### config.mk
export PLATFORM = ihp-sg13g2
export DESIGN_NAME = mux_arb_reg_flat
export DESIGN_NICKNAME = d
export VERILOG_FILES = /design/src/rtl/mux_arb_reg_if.sv /design/src/rtl/mux_arb_reg.sv /design/src/flat_wrapper.sv
export SDC_FILE = /design/constraint.sdc
export NUM_CORES = 1
export LEC_CHECK = 0
export ABC_AREA = 1
export BUFFER_PORTS_ARGS = -buffer_cell sg13g2_buf_2
export CAP_MARGIN = 20
export CORE_UTILIZATION = 30
export DETAILED_ROUTE_END_ITERATION = 8
export GPL_TIMING_DRIVEN = 0
export SLEW_MARGIN = 20
export SYNTH_ARGS = -nofsm -noshare
export SYNTH_HDL_FRONTEND = slang
export SYNTH_SLANG_ARGS = --single-unit
### constraint.sdc
create_clock -name i_clk -period 1.6 [get_ports i_clk]
set_input_delay 0.32 -clock i_clk [delete_from_list [all_inputs] [get_ports i_clk]]
set_output_delay 0.32 -clock i_clk [all_outputs]
set_load 0.01 [all_outputs]
### src/rtl/mux_arb_reg_if.sv
// Handshake bundle for mux_arb_reg: CH valid/ready input streams, one registered output stream.
// o_chid is present only when MUX_ARB_CHID_EN is defined.
interface mux_arb_reg_if #(
  parameter int WIDTH = 32,
  parameter int CH    = 4
);
  localparam int CW = (CH > 1) ? $clog2(CH) : 1;

  logic                  i_mode;
  logic [CH-1:0]         i_valid;
  logic [CH-1:0]         o_ready;
  logic [CH*WIDTH-1:0]   i_data;
  logic                  o_valid;
  logic                  i_ready;
  logic [WIDTH-1:0]      o_data;
`ifdef MUX_ARB_CHID_EN
  logic [CW-1:0]         o_chid;
`endif

  modport master (
    output i_mode, i_valid, i_data, i_ready,
    input  o_ready, o_valid, o_data
`ifdef MUX_ARB_CHID_EN
    , input o_chid
`endif
  );

  modport slave (
    input  i_mode, i_valid, i_data, i_ready,
    output o_ready, o_valid, o_data
`ifdef MUX_ARB_CHID_EN
    , output o_chid
`endif
  );
endinterface

### src/rtl/mux_arb_reg.sv
// Registered CH-channel arbitrating mux: round-robin (i_mode=0) or fixed lowest-index priority (i_mode=1).
// Optional macro MUX_ARB_CHID_EN adds the o_chid source-channel register.
module mux_arb_reg #(
  parameter int WIDTH = 32,
  parameter int CH    = 4
) (
  input  logic          i_clk,
  input  logic          i_rst,
  mux_arb_reg_if.slave  bus
);
  localparam int CW = (CH > 1) ? $clog2(CH) : 1;

  logic [CW-1:0]    ptr_p0;
  logic             vld_p0;
  logic [WIDTH-1:0] data_p0;
`ifdef MUX_ARB_CHID_EN
  logic [CW-1:0]    chid_p0;
`endif

  logic             load;
  logic             hit;
  logic [CW-1:0]    start;
  logic [CW-1:0]    cand;
  logic [CW-1:0]    sel;
  logic [CW-1:0]    ptr_nxt;
  logic [CH-1:0]    grant;
  logic [WIDTH-1:0] data_sel;
  int               idx;

  assign load  = !vld_p0 || bus.i_ready;
  // Fixed priority is a rotating search that always starts at channel 0.
  assign start = bus.i_mode ? '0 : ptr_p0;

  always_comb begin
    hit  = 1'b0;
    sel  = '0;
    cand = '0;
    idx  = 0;
    for (int k = 0; k < CH; k++) begin
      idx = int'(start) + k;
      if (idx >= CH) idx = idx - CH;
      cand = CW'(idx);
      if (!hit && bus.i_valid[cand]) begin
        hit = 1'b1;
        sel = cand;
      end
    end
  end

  assign grant       = hit ? (CH'(1) << sel) : '0;
  assign bus.o_ready = (load && !i_rst) ? grant : '0;
  assign data_sel    = bus.i_data[int'(sel)*WIDTH +: WIDTH];
  assign ptr_nxt     = (sel == CW'(CH-1)) ? '0 : sel + 1'b1;

  // Stage p0: output register and round-robin pointer
  always_ff @(posedge i_clk) begin
    if (i_rst) begin
      vld_p0  <= 1'b0;
      data_p0 <= '0;
      ptr_p0  <= '0;
`ifdef MUX_ARB_CHID_EN
      chid_p0 <= '0;
`endif
    end else if (load) begin
      vld_p0 <= hit;
      if (hit) begin
        data_p0 <= data_sel;
        ptr_p0  <= ptr_nxt;
`ifdef MUX_ARB_CHID_EN
        chid_p0 <= sel;
`endif
      end
    end
  end

  assign bus.o_valid = vld_p0;
  assign bus.o_data  = data_p0;
`ifdef MUX_ARB_CHID_EN
  assign bus.o_chid  = chid_p0;
`endif
endmodule
### src/flat_wrapper.sv
// flat-port wrapper written by rule: the top's interface ports become plain ports
module mux_arb_reg_flat 
#(
  parameter int WIDTH = 32,
  parameter int CH    = 4
)
  (i_clk, i_rst, bus_i_mode, bus_i_valid, bus_i_data, bus_i_ready, bus_o_ready, bus_o_valid, bus_o_data);
  mux_arb_reg_if #(.WIDTH(WIDTH), .CH(CH)) bus_i ();
  input  logic i_clk;
  input  logic i_rst;
  input wire logic [$bits(bus_i.i_mode)-1:0] bus_i_mode;
  input wire logic [$bits(bus_i.i_valid)-1:0] bus_i_valid;
  input wire logic [$bits(bus_i.i_data)-1:0] bus_i_data;
  input wire logic [$bits(bus_i.i_ready)-1:0] bus_i_ready;
  output wire logic [$bits(bus_i.o_ready)-1:0] bus_o_ready;
  output wire logic [$bits(bus_i.o_valid)-1:0] bus_o_valid;
  output wire logic [$bits(bus_i.o_data)-1:0] bus_o_data;
  assign bus_i.i_mode = bus_i_mode;
  assign bus_i.i_valid = bus_i_valid;
  assign bus_i.i_data = bus_i_data;
  assign bus_i.i_ready = bus_i_ready;
  assign bus_o_ready = bus_i.o_ready;
  assign bus_o_valid = bus_i.o_valid;
  assign bus_o_data = bus_i.o_data;
  mux_arb_reg #(.WIDTH(WIDTH), .CH(CH)) u_core (.i_clk(i_clk), .i_rst(i_rst), .bus(bus_i));
endmodule
# [After elaboration in Yosys (flattened, before gate mapping)]
# Cells that the tools add are included.
[word_totals] reg_bits=35 input_bits=136
[op_classes] n_addsub=8 magnitude_cmp=8 n_eq_ne=1 shift=2 muxes=24 n_reduce_logical=11
[ops] op="$shiftx 128x8->32" count=1
[ops] op="$mux 2" count=10
[ops] op="$lt 2x3->1 const B" count=4
[ops] op="$ge 3x3->1 const B" count=3
[ops] op="$bmux 1 s2" count=4
[ops] op="$mux 1" count=8
[ops] op="$mux 4" count=2
[ops] op="$sub 2x1->2 const B" count=4
[ops] op="$add 2x2->3 const B" count=2
[ops] op="$logic_not 1->1" count=5
[ops] op="$logic_and 1x1->1" count=4
[ops] op="$shl 1x2->4 const A" count=1
[ops] op="$add 2x1->3 const B" count=1
[ops] op="$ge 2x3->1 const B" count=1
[ops] op="$add 2x1->2 const B" count=1
[ops] op="$eq 2x2->1 const B" count=1
[ops] op="$reduce_and 2->1" count=1
[ops] op="$logic_or 1x1->1" count=1

# [Depth between registers and ports, before layout]
# Gate-level depths: netlist (run 1).
[depth] ltp_word=18 depth_mapped=18 depth_no_buf=16

# [Worst setup path after synthesis (run 1)]
# Ideal clock, no wire load.
[synth_path] path_type="in2out" startpoint="input port bus_i_mode" endpoint="output port bus_o_ready[0]" arrival_ns=1.267 required_time_ns=1.280 slack_ns=0.013 path_stages=13 path_buffers=1 path_cell_list="nor2_2 > nand2_1 > nand2_2 > nand2_2 > nor2b_2 > nand2_2 > nand2_2 > nand2_2 > nand2_2 > nor2_2 > buf_8 > inv_1 > nor2_1"
[synth_via] elab_chain_cells=18 elab_cells_between_ends=41 classes_between="7 x add/sub; 4 x order compare; 1 x shift; 23 x mux; 6 x reduce/logical"
[synth_lines] item="start: declaration" line_no="flat_wrapper.sv:11" text="input wire logic [$bits(bus_i.i_mode)-1:0] bus_i_mode;"
[synth_lines] item="$mux 2 *" line_no="mux_arb_reg.sv:32" text="assign start = bus.i_mode ? '0 : ptr_p0;"
[synth_lines] item="branches (longest 15 deep; another with $add 2x1->3)"
[synth_lines] item="$mux 4 *" line_no="mux_arb_reg.sv:50" text="assign grant = hit ? (CH'(1) << sel) : '0;"
[synth_lines] item="$mux 4 *" line_no="mux_arb_reg.sv:51" text="assign bus.o_ready = (load && !i_rst) ? grant : '0;"
[synth_lines] item="end: declaration" line_no="flat_wrapper.sv:15" text="output wire logic [$bits(bus_i.o_ready)-1:0] bus_o_ready;"
# Every way passes the cells marked *. The select of a mux whose other input is x is not followed.

# [Worst setup path after layout (run 1)]
[layout_path] startpoint="register u_core.ptr_p0[0]" endpoint="output port bus_o_ready[1]"
[layout_via] elab_chain_cells=18 elab_cells_between_ends=41 classes_between="7 x add/sub; 4 x order compare; 1 x shift; 23 x mux; 6 x reduce/logical"
[layout_lines] item="start: declaration" line_no="mux_arb_reg.sv:13" text="logic [CW-1:0] ptr_p0;"
[layout_lines] item="start signal: assignment" line_no="mux_arb_reg.sv:68" text="ptr_p0 <= ptr_nxt;"
[layout_lines] item="$mux 2 *" line_no="mux_arb_reg.sv:32"
[layout_lines] item="branches (longest 15 deep; another with $add 2x1->3)"
[layout_lines] item="$mux 4 *" line_no="mux_arb_reg.sv:50"
[layout_lines] item="$mux 4 *" line_no="mux_arb_reg.sv:51"
# Marks and branches as above.

==> results of run 1 <==
cell usage in the layout (no fill, tap or decap):
cell and instances:
sg13g2_buf_8 21, sg13g2_nand2b_2 2, sg13g2_a21oi_1 21, sg13g2_nor2b_2 7
sg13g2_o21ai_1 20, sg13g2_buf_2 190, sg13g2_buf_16 16, sg13g2_inv_2 3
sg13g2_a22oi_1 2, sg13g2_dfrbpq_1 33, sg13g2_nor2_1 34, sg13g2_buf_1 43
sg13g2_inv_1 22, sg13g2_inv_4 2, sg13g2_nand2_2 30, sg13g2_nor2_2 11
sg13g2_nor2b_1 53, sg13g2_nand3_1 101, sg13g2_buf_4 15, sg13g2_nand2b_1 3
sg13g2_dfrbpq_2 2, sg13g2_nand2_1 31, sg13g2_a21oi_2 15, sg13g2_tiehi 35
sg13g2_inv_8 1, sg13g2_nor3_2 2
sequential cells by signal, summed over array words and instances (netlist names):
signal	cells
u_core.ptr_p0	2
u_core.bus.o_valid	1
u_core.bus.o_data	32
routing by layer:
| layer | GRT usage | wire, um | vias to the layer above |
|---|---|---|---|
| Metal4 | 0 | 627 | 0 |
| Metal1 | - | - | 1971 |
| Metal3 | 0.1499 | 9017 | 95 |
| Metal5 | 0 | 0 | - |
| Metal2 | 0.2076 | 9302 | 1690 |
worst max path at each step:
stage / cells after the start / startpoint / endpoint / slack, ns
6_report: 13 / u_core.ptr_p0[0]$_SDFFE_PP0P_ / bus_o_ready[1] / -0.33
5_1_grt: 16 / u_core.ptr_p0[0]$_SDFFE_PP0P_ / bus_o_ready[0] / -0.46
4_1_cts: 16 / u_core.ptr_p0[0]$_SDFFE_PP0P_ / bus_o_ready[1] / -0.35
3_5_place_dp: 14 / bus_i_mode / bus_o_ready[0] / -0.72
3_3_place_gp: 15 / bus_i_mode / bus_o_ready[0] / -0.37
2_1_floorplan: 13 / bus_i_mode / bus_o_ready[0] / 0.01
through the flow:
| stage | hold slack (ns) | worst slack [ns] | total power [uW] | instances |
|---|---|---|---|---|
| global route | 0.2842 | -0.4604 | 7050 | 715 |
| detailed placement | 0.3288 | -0.7188 | 4576 | 655 |
| CTS | 0.2861 | -0.3523 | 6065 | 697 |
| finish | 0.2993 | -0.3349 | 6652 | 715 |
| global placement | 0.3314 | -0.3689 | 4360 | 626 |
| floorplan | 0.3080 | 0.01329 | 3526 | 454 |
cells by family (layout without fill, tap and decap cells):
group | after synthesis | in the layout | share of synthesized area
buffers and inverters | 52 | 313 | 0.1026
AO/OA/AOI/OAI | 58 | 58 | 0.1150
AND/OR/NAND/NOR | 274 | 274 | 0.4558
other | 1 | 35 | 0.001377
flip-flops | 35 | 35 | 0.3253
power by group through the flow:
stage	clock network [uW]	registers, uW	logic (uW)
after floorplan	0	1750	1780
after global placement	0	1700	2660
after detailed placement	0	1710	2860
after CTS	478	1700	3890
after global routing	512	1730	4810
final	457	1700	4500
timing repair:
item / in CTS / in global routing
gates resized for setup: 84 / 62
setup buffers: 28 / 28
pin swaps: 44 / 22
setup endpoints to repair: 37 / 36
area by class of cell:
| type | count | share of cell area |
|---|---|---|
| buffer | 28 | 0.06586 |
| clock buffer | 9 | 0.01496 |
| clock inverter | 5 | 0.003117 |
| inverter | 23 | 0.01766 |
| multi-input combinational | 332 | 0.3555 |
| sequential | 35 | 0.1968 |
| tie | 35 | 0.02909 |
| timing repair buffer | 248 | 0.3171 |
worst max-delay path: stages, from the launching register on:
cell and delay, ns:
sg13g2_dfrbpq_2 0.23, sg13g2_nand2_2 0.12, sg13g2_nand2b_1 0.09, sg13g2_nand3_1 0.12, sg13g2_nor2b_2 0.13, sg13g2_nand2_2 0.04
sg13g2_nor2_2 0.04, sg13g2_nand2b_2 0.13, sg13g2_buf_8 0.09, sg13g2_buf_16 0.08, sg13g2_buf_16 0.07, sg13g2_buf_16 0.07
sg13g2_nor3_2 0.08, sg13g2_buf_2 0.11
==> results.md, run 1 <==
- In the final layout, the multi-input gates occupy just over 3000 um^2.
- The longest clock path from root to sink contains 2 buffers.
- The worst hold path belongs to the class in2reg.
- The endpoint identified for the worst register-to-register timing path is u_core.bus.o_data[13]$_SDFFE_PP0P_.
- The final reports fail on setup timing.
- The slack of the worst reg-to-reg path is -0.30 ns.
- Across the routed clock network, the largest skew measured is roughly 0.0056 ns.
- The overall die width is 167.6 um.
- The number of slew-limit violations in the final report is 0.
- Derived from the worst setup path, the maximum achievable clock frequency is 516.8 MHz.
- The most instantiated flip-flop cell in the synthesis netlist is sg13g2_dfrbpq_1.
- The DRC violation total after the first TritonRoute iteration is 195.
- During tapcell insertion the tool placed 0 well taps.
- The H-tree was split into 3 levels.
- Measured against its own limit, the worst slew margin works out to 0.9195.
- Of the total power, combinational logic draws 0.676.
- At the end of the flow the core is filled with cells to 0.5148.
- The boundary pin count is 173.
- In this run the most critical hold path is launched from i_rst.
- Summing over every cut layer, the via total after detailed routing is 3,756.
- The startpoint identified for the worst register-to-register timing path is u_core.ptr_p0[0]$_SDFFE_PP0P_.
- The length in cells of the worst reg-to-reg path is 22.
- The total number of yosys warnings is 1.
- Summing every instance area after synthesis gives 5271 um^2.
- For this run, the post-layout net count is 848.
- The antenna violation net count after detailed routing is 0.
- From synthesis to final layout, the design area changed by 65.68%.
- Summed over all nets, the half-perimeter wirelength after detailed placement is between 15,000 and 20,000 um.
- Of the total power, the share spent switching nets is 0.3455.
- After detailed routing, the number of remaining DRC violations is 0.
- The worst setup path is launched from a flop.
- Data on the critical path is required at its endpoint by 1.28 ns.
- The critical setup path kind is reg2out.
- The post-synthesis sequential area ratio is 0.3253.
- The share of total power dissipated in the clock network is 0.069.
- Hold repair after CTS inserted 0 buffers.
- The number of max-fanout violations in the final report is 0.
- The final instance area is slightly below 9000 um^2.
- The static leakage power is 0.5778 uW.
- The clock edge transition at the registers on the reported setup and hold paths is 0.05 ns.
- The first global-routing pass estimated 27,370 um of wire.
- The root cell of the clock tree is sg13g2_buf_4.
- In this run the power density over the cells is 761.7 nW/um^2.
- The mean post-synth cell area is 12.55 um^2.
- Across the run, the number of max-cap violations was 0.
- The standard-cell row count is 34.
- Counting the fill cells in the layout gives 1,068.
- The TritonCTS sink count is 35.
- The number of cells traversed by the worst hold path is 3.
- The first-pass iteration count of the detailed router is 5.
- Of the post-synthesis cell area, the dominant cell type holds 0.3253.
- The area of the die is 28,070 um^2.
- The wire length per cell is 26.50 um.
- The number of global-route vias before repair is 3,928.
- Of the available clock period, the critical path in the final layout requires 1.209.
- At the end of routability-driven placement, the weighted congestion stood at 0.5916.
- The gate count after technology mapping is 420.
- The total clock buffers created by CTS is 9.
- The cell-internal power is 4353 uW.
- The number of antenna violations at the first check in global routing came to 0.
- The total routed wirelength is 18,950 um.
- The initial utilization of the core area, before any placement, comes to 0.3107.
- The data arrival time of the critical path is around 1.6 ns.
- For the finished layout, the period the worst path requires is between 1.5 and 2 ns.
- The critical path endpoint category is a primary output.
- For this run, the total global-route usage over all layers was measured as 0.08789.
- Using the TritonRoute via totals, the vias-per-cell ratio works out to ~5.3.
- After floorplanning, the core was sized to cover 16,960 um^2.
- By area the synthesized netlist is led by sg13g2_dfrbpq_1 (33%), sg13g2_nand3_1 (17%), sg13g2_nor2b_1 (10%).
- The y dimension of the die is 167.6 um.
- The total of flip-flops plus latches after synthesis is 35.
- The number of antenna diodes in the final layout is 0.
- The largest fanout on the critical path is 6.
- The part of the power in registers is 0.255.
- The placed instance area is 7288 um^2.
- Clock latency on the worst-skew pair, taken at its later pin, is 0.23 ns.
- The commonest cells after synthesis are sg13g2_nand3_1 (101), sg13g2_nor2b_1 (58), sg13g2_nand2_1 (41), sg13g2_nor2_1 (40), sg13g2_dfrbpq_1 (35).
- The dominant cell by count in the synthesized netlist is sg13g2_nand3_1.
- The net switching power of the design is about 2300 uW.
- The fraction of final layout cells with drive strength greater than 1 is 0.4434.
- The synthesized design spends more area on one cell type than any other, namely sg13g2_dfrbpq_1.
- The path with the worst hold slack has its endpoint at u_core.bus.o_data[31]$_SDFFE_PP0P_.
- IR analysis of the VDD net gives a maximum drop of 15.47 mV.
- The clock tree from TritonCTS is done.
- Entering global routing, the biggest net connects 9 pins.
- Across all setup checks in the final design, the least slack found is -0.3349 ns.
- Summed over all failing endpoints, the final setup total negative slack is -7.507 ns.
- The transition at the pin with the smallest max-transition slack is 0.2019 ns.
- The hold violation total from the final report came to 0.
- Setup repair after global routing could not meet its margin everywhere.
- The number of distinct library cells after synthesis is 23.
- The sum of overflow across all layers after global routing is 0.
- Summing all flip-flop and latch instances after layout gives between 1500 and 2000 um^2.
- Setup violations remaining at the end of the flow were counted as 35.
- The flow ran to the end, but the final reports show violations.
- The number of buffers added on ports is 172.
Note: power is estimated with default switching activity, not from simulation.
==> run 2, diff against run 1 <==
--- a/config.mk
+++ b/config.mk
@@ -8,9 +8,10 @@
 export ABC_AREA = 1
 export BUFFER_PORTS_ARGS = -buffer_cell sg13g2_buf_2
 export CAP_MARGIN = 20
-export CORE_UTILIZATION = 30
+export CORE_UTILIZATION = 40
 export DETAILED_ROUTE_END_ITERATION = 8
 export GPL_TIMING_DRIVEN = 0
+export PLACE_DENSITY = 0.7
 export SLEW_MARGIN = 20
 export SYNTH_ARGS = -nofsm -noshare
 export SYNTH_HDL_FRONTEND = slang
==> results.md, run 2 (synthesis gave the netlist of run 1 again) <==
- The register with the most flip-flops in the layout has 32 of them.
- The hold path endpoint is u_core.bus.o_data[2]$_SDFFE_PP0P_.
- The data arrival time of the critical path is around 1.6 ns.
- The half-perimeter wire length after detailed placement is 14,370 um.
- The clock tree from TritonCTS is done.
- In this run the tightest slew margin relative to its limit is 0.9225.
- The area growth from synthesis to layout is 67.71%.
- STA classifies the critical path startpoint as a flop.
- Of the total power, combinational logic draws 0.681.
- In this design, the largest share of critical-path delay is due to simple AND/OR/NAND/NOR gates.
- The number of max-fanout violations in the final report was 0.
- The routed design has roughly 19,000 um of wire.
- The number of antenna diodes in the final layout is 0.
- The total clock buffers created by CTS is 9.
- Traced cell by cell, the critical path runs through inv_4 -> nor2_2 -> nand2b_2 -> nand3_1 -> nor2b_2 -> a21oi_2 -> nand2_2 -> nand2b_2 -> buf_8 -> buf_16 -> buf_16 -> buf_16 -> nor3_2 -> buf_2.
- The area of the die is 22,440 um^2.
- The filler cells instantiated in the layout total 628.
- The largest net degree at the start of global routing is 9.
- The final worst slack is -0.3543 ns.
- After detailed routing, the number of remaining DRC violations is 0.
- Of the total power, the share spent switching nets is 0.3522.
- Hold is met by between 0.3 and 0.4 ns.
- In this design, the critical path's most frequently occurring cell is sg13g2_buf_16.
- The critical setup path kind is reg2out.
- The launch instance of the worst min-delay path is i_rst.
- The critical path's largest stage delay is 0.23 ns.
- After detailed routing, the average wire length per cell comes to 26.01 um.
- Measured on the finished design, the core utilization comes to 0.7059.
- Across the VDD grid, the largest voltage drop is about 18 mV.
- In this run, the number of DRC markers left after iteration 0 of detailed routing was roughly 250.
- The maximum frequency from static timing analysis is roughly 510 MHz.
- The boundary pin count is 173.
- The CTS H-tree depth is 3.
- The initial standard-cell utilization of the core is 0.4209.
- Clock-pin slew was measured on the worst setup and hold paths at around 0.04 ns.
- The floorplan step defined a core boundary enclosing about 13,000 um^2.
- The TritonCTS sink count is 35.
- The final setup violation count is 36.
- Summing all non-filler instances in the final layout gives an area of around 8800 um^2.
- Across all register-to-register paths, the minimum setup slack is -0.16 ns.
- In the final design database the tool counted 848 nets.
- Internal power comes to roughly 4400 uW.
- The share of power burned in the clock network is 0.066.
- The cell sitting at the root of the clock tree is a sg13g2_buf_4.
- The top cell types in the final layout, fill and taps aside, are sg13g2_buf_2 (196), sg13g2_nand3_1 (101), sg13g2_nor2b_1 (50), sg13g2_nand2_2 (47), sg13g2_buf_1 (41).
- The detail route stage leaves a number of antenna-violating nets equal to 0.
- The final clock skew is ~0.0056 ns.
- The overall fraction of global-route tracks in use is 0.1100.
- The floorplan has 29 rows.
- The die is between 100 and 150 um tall.
- The sum of overflow across all layers after global routing is 0.
- The number of cells on the worst reg-to-reg path is 20.
- The number of global-route vias before repair is a little under 4,000.
- The number of slew-limit violations in the final report came to 0.
- Buffers inserted to repair hold after CTS numbered 0.
- At the later pin of the worst-skew pair, clock insertion delay measures 0.23 ns.
- For the worst setup path, the data required time is about 1.3 ns.
- At the end of routability-driven placement, the weighted congestion stood at 0.6008.
- The completed layout was analyzed and its total power is 6739 uW.
- The first-pass iteration count of the detailed router is 4.
- The part of the power in registers is 0.253.
- The placed instances occupy a cell area of 7288 um^2.
- Dividing total power by cell area gives a power density of ~760 nW/um^2.
- The number of violations of the max-capacitance limit is 0.
- Together, buffers and inverters on the worst path number 6.
- The static leakage power is 0.3114 uW.
- The final reports fail on setup timing.
- The well-tap cell count is 0.
- The minimum clock period is 1.954 ns.
- The first global-routing pass estimated 27,240 um of wire.
- Of the available clock period, the critical path in the final layout requires 1.221.
- The worst register-to-register path ends at u_core.bus.o_data[17]$_SDFFE_PP0P_.
- Setup repair after global routing could not meet its margin everywhere.
- The number of antenna violations at the first check in global routing came to 0.
- The number of cells traversed by the worst hold path is 3.
- In the routed layout, each cell is associated on average with a via count of 5.283.
- At the pin with the least slew margin, the transition time is 0.1943 ns.
- The commonest non-fill, non-tap cell in the layout is sg13g2_buf_2.
- In this run the horizontal extent of the chip is 149.8 um.
- For this design the total switching power over the nets is about 2400 uW.
- The run finished, with violations left.
- The maximum clock path buffer count is 2.
- The hold violation total from the final report is 0.
- The fraction of final layout cells with drive strength greater than 1 is 0.4853.
- The critical path endpoint category is a primary output.
- The number of buffers added on ports is ~170.
- The via count is 3,777.
- Prior to clock tree synthesis, the placed netlist has a worst setup slack of -0.6630 ns.
- In this run the worst hold path is classified as in2reg.
- The startpoint identified for the worst register-to-register timing path is u_core.ptr_p0[0]$_SDFFE_PP0P_.
- The slowest stage of the critical path belongs to the cell sg13g2_dfrbpq_2.
- Along the worst path, the maximum fanout reaches 8.
[run 2: cell types whose count changed in the layout (fill, tap and decap cells not counted), moves of 3 or more]
cell,change
sg13g2_nand2_1,-17
sg13g2_nand2_2,+17
sg13g2_a21oi_1,-6
sg13g2_a21oi_2,+6
sg13g2_buf_2,+6
sg13g2_buf_4,-3
sg13g2_nor2b_1,-3
sg13g2_nor2b_2,+3
[run 2: area by class of cell]
cell class | instances | area (um^2) | area share
inverters | 23 | 154.2 | 0.01745
clock buffers | 9 | 130.6 | 0.01478
multi-input cells | 332 | 3217 | 0.3639
tie cells | 35 | 254.0 | 0.02874
repair buffers | 248 | 2827 | 0.3198
flip-flops and latches | 35 | 1718 | 0.1944
clock inverters | 5 | 27.22 | 0.003079
plain buffers | 28 | 511.7 | 0.05788
[run 2: worst min-delay path: cells and delay by family]
family | cells | cell delay [ns]
buffers and inverters | 1 | 0.08
AND/OR/NAND/NOR | 1 | 0.07
AO/OA/AOI/OAI | 1 | 0.04
[run 2: what timing repair did]
item / 4_1_cts / 5_1_grt
setup buffers: 36 / 20
setup endpoints to repair: 37 / 37
pin swaps: 15 / 12
gates resized for setup: 138 / 31
cloned: 0 / 0
[run 2: how the worst max path moves through the flow]
stage | start | endpoint | depth (start not counted)
6_report | u_core.ptr_p0[0]$_SDFFE_PP0P_ | bus_o_ready[1] | 14
5_1_grt | u_core.ptr_p0[0]$_SDFFE_PP0P_ | bus_o_ready[0] | 17
4_1_cts | u_core.ptr_p0[0]$_SDFFE_PP0P_ | bus_o_ready[1] | 17
3_5_place_dp | bus_i_mode | bus_o_ready[1] | 14
3_3_place_gp | bus_i_mode | bus_o_ready[0] | 15
2_1_floorplan | bus_i_mode | bus_o_ready[0] | 13
[run 2: power by group through the flow]
stage / sequential [uW] / clock [uW] / combinational, uW
final: 1700 / 443 / 4590
after global placement: 1700 / 0 / 2650
after CTS: 1700 / 458 / 4280
after global routing: 1730 / 498 / 4900
after detailed placement: 1710 / 0 / 2850
after floorplan: 1750 / 0 / 1780
[run 2: layer usage]
layer | global-route usage | wire, um | up-vias
Metal3 | 0.1841 | 8661 | 128
Metal1 | - | - | 1975
Metal4 | 0.003083 | 963 | 0
Metal2 | 0.2613 | 8971 | 1674
Metal5 | 0 | 0 | -
[run 2: metrics by stage]
stage	setup TNS [ns]	cells
after floorplan	0	454
after global placement	-4.065	626
after detailed placement	-19.70	655
after CTS	-2.944	701
after global routing	-9.004	715
final	-4.454	715
==> run 3, diff against run 2 <==
--- a/config.mk
+++ b/config.mk
@@ -8,10 +8,11 @@
 export ABC_AREA = 1
 export BUFFER_PORTS_ARGS = -buffer_cell sg13g2_buf_2
 export CAP_MARGIN = 20
-export CORE_UTILIZATION = 40
+export CORE_UTILIZATION = 48
 export DETAILED_ROUTE_END_ITERATION = 8
 export GPL_TIMING_DRIVEN = 0
-export PLACE_DENSITY = 0.7
+export PLACE_DENSITY = 0.82
+export RECOVER_POWER = 50
 export SLEW_MARGIN = 20
 export SYNTH_ARGS = -nofsm -noshare
 export SYNTH_HDL_FRONTEND = slang
==> results.md, run 3 (synthesis gave the netlist of run 1 again) <==
- The commonest non-fill, non-tap cell in the layout is sg13g2_buf_2.
- The well-tap cell count is 0.
- The flip-flop count of the largest register after layout is 32.
- The repair_antennas step left the layout with diodes totalling 0.
- The DRC violation total after the first TritonRoute iteration is about 600.
- At the worst endpoint, the required time is 1.28 ns.
- Once routing completed, OpenROAD measured the worst setup slack at -0.4927 ns.
- For the final database, setup skew stands at approximately 0.011 ns.
- The number of antenna violations at the first check in global routing came to 0.
- The share of total power consumed by net switching is 0.3642.
- The initial standard-cell utilization of the core is 0.4958.
- The detailed router put a total of approximately 10,000 um of wire on Metal2.
- The share of total power in combinational logic is 0.709.
- The fraction of final layout cells with drive strength greater than 1 is 0.4596.
- After detailed routing, the total wire length is 23,600 um.
- TritonCTS built the clock tree.
- The total clock buffers created by CTS is 9.
- Port buffering added 172 buffers.
- The slack of the worst reg-to-reg path is -0.48 ns.
- For the final routed database, the setup TNS stands at -13.96 ns.
- The post-route core utilization is 0.8698.
- The later pin in the worst-skew pair is clocked with a latency of roughly 0.24 ns.
- The path class of the tightest hold or removal check is in2reg.
- The share of power burned in the clock network is 0.064.
- The sum of overflow across all layers after global routing is 0.
- Measured along the x axis, the die boundary spans 139.8 um.
- The final setup violation count is 38.
- The half-perimeter wire length after detailed placement is 14,380 um.
- Once detail routing completed, the nets flagged for antenna violations numbered 0.
- The core footprint is 10,630 um^2.
- The clock edge transition at the registers on the reported setup and hold paths is 0.05 ns.
- The critical path startpoint category is a flop.
- Across the whole layout, storage elements account for 1718 um^2.
- The number of max-fanout violations in the final report was 0.
- In this run the core area contains 27 standard-cell rows.
- Across the VDD grid, the largest voltage drop is around 15 mV.
- The wire length per cell is between 30 and 40 um.
- The number of slew-limit violations in the final report is 0.
- The critical path endpoint category is a primary output.
- The maximum frequency from static timing analysis is between 400 and 500 MHz.
- Entering global routing, the biggest net connects 9 pins.
- The number of inserted filler cells in the final layout is 355.
- With fillers left out, the area of the finished cells amounts to around 9000 um^2.
- The routed layout has between 4,000 and 5,000 vias.
- From bottom edge to top edge, the die measures 139.8 um.
- CTS saw 35 sinks.
- In this run the cell area measured after placement is 7288 um^2.
- The root cell of the clock tree is sg13g2_buf_4.
- The area used by multi-input combinational logic is 3182 um^2.
- The net switching power of the design is 2763 uW.
- The transition at the pin with the smallest max-transition slack is 0.2338 ns.
- The H-tree was split into 3 levels.
- The first-pass iteration count of the detailed router is 5.
- The maximum clock path buffer count is 2.
- The flow ran to the end, but the final reports show violations.
- The minimum clock period is roughly 2.1 ns.
- Relative to the synthesized area, the layout overhead comes to 75.42%.
- The analysis attributes to cell leakage a power of 0.1978 uW.
- The final estimated routing congestion in global placement is 0.5846.
- The first global-routing pass estimated 29,660 um of wire.
- The hold violation total from the final report is 0.
- Dividing the detail-routed via count by the number of cells gives between 6 and 7.
- The area of the die is 19,540 um^2.
- The amount of wire on Metal4 after detailed routing is 3466 um.
- At the worst endpoint, the arrival time is around 1.8 ns.
- The fraction of the cycle the final worst path needs is 1.308.
- Dividing total power by cell area gives a power density of 820.3 nW/um^2.
- Detailed routing placed a total of 9641 um of wire on Metal3.
- The count of unresolved DRC violations after routing is 0.
- In this run the tightest slew margin relative to its limit is 0.9067.
- In the layout the commonest cells are sg13g2_buf_2 (179), sg13g2_nand3_1 (101), sg13g2_buf_1 (61), sg13g2_nor2b_1 (51), sg13g2_nand2_2 (46).
- The count of nets after finishing is 864.
- Pin placement for this block handled 173 I/O pins.
- Along the worst path, the maximum fanout reaches 6.
- The cell-internal power is slightly below 5000 uW.
- The part of the power in registers is 0.227.
- Max-cap violations in this run came to 0.
- The number of global-route vias before repair is ~4,200.
- Setup repair after global routing could not meet its margin everywhere.
- The worst setup path is of the reg2out kind.
- The checks that failed: setup timing.
- The overall fraction of global-route tracks in use is 0.1375.
==> run 3: cell type report <==
| type | instances | share of cell area |
|---|---|---|
| inverters | 23 | 0.01668 |
| tie cells | 35 | 0.02747 |
| repair buffers | 264 | 0.3464 |
| multi-input cells | 332 | 0.3442 |
| clock buffers | 9 | 0.01413 |
| plain buffers | 28 | 0.06240 |
| clock inverters | 5 | 0.002943 |
| flip-flops and latches | 35 | 0.1858 |
==> run 3: through the flow <==
stage / worst slack (ns) / std cells / hold WS (ns) / power, uW
after floorplan: 0.01329 / 454 / 0.3080 / 3526
final: -0.4927 / 731 / 0.3021 / 7585
after global routing: -0.6068 / 731 / 0.2948 / 7901
after CTS: -0.3116 / 717 / 0.2968 / 6655
after detailed placement: -0.6711 / 655 / 0.3278 / 4562
after global placement: -0.3149 / 626 / 0.3303 / 4314
==> run 3: worst max-delay path, cell delays in order (launching register included) <==
cell and delay (ns):
sg13g2_dfrbpq_2 0.25, sg13g2_inv_4 0.04, sg13g2_nor2_2 0.12, sg13g2_nand2b_2 0.08
sg13g2_nand3_1 0.08, sg13g2_buf_1 0.09, sg13g2_buf_1 0.07, sg13g2_buf_2 0.08
sg13g2_nand2_2 0.07, sg13g2_inv_2 0.06, sg13g2_nand2_2 0.11, sg13g2_buf_8 0.12
sg13g2_buf_16 0.07, sg13g2_buf_16 0.07, sg13g2_nor3_2 0.11, sg13g2_buf_2 0.12
==> run 3: worst paths after layout <==
check | start | endpoint | depth (start not counted)
worst max-delay path | u_core.ptr_p0[0]$_SDFFE_PP0P_ | bus_o_ready[1] | 15
worst min register to register | u_core.bus.o_data[8]$_SDFFE_PP0P_ | u_core.bus.o_data[8]$_SDFFE_PP0P_ | 2
worst max register to register | u_core.ptr_p0[0]$_SDFFE_PP0P_ | u_core.bus.o_data[4]$_SDFFE_PP0P_ | 21
worst min-delay path | i_rst | u_core.bus.o_data[1]$_SDFFE_PP0P_ | 3
==> run 3: metal layers <==
metal	GRT usage	part of all wire
Metal2	0.3465	0.44
Metal3	0.2082	0.41
Metal4	0.01359	0.15
Metal5	0	0.0017
==> run 3: what timing repair did <==
item	4_1_cts	5_1_grt
setup buffers	63	30
endpoints found under the setup margin	37	38
pin swaps	52	37
resized for setup	140	53
hold buffers	0	0
==> run 3: power by group through the flow <==
stage	sequential, uW	clock, uW	combinational [uW]
after floorplan	1750	0	1780
after global placement	1700	0	2620
after detailed placement	1710	0	2850
after CTS	1700	457	4490
after global routing	1740	514	5650
final	1720	483	5380
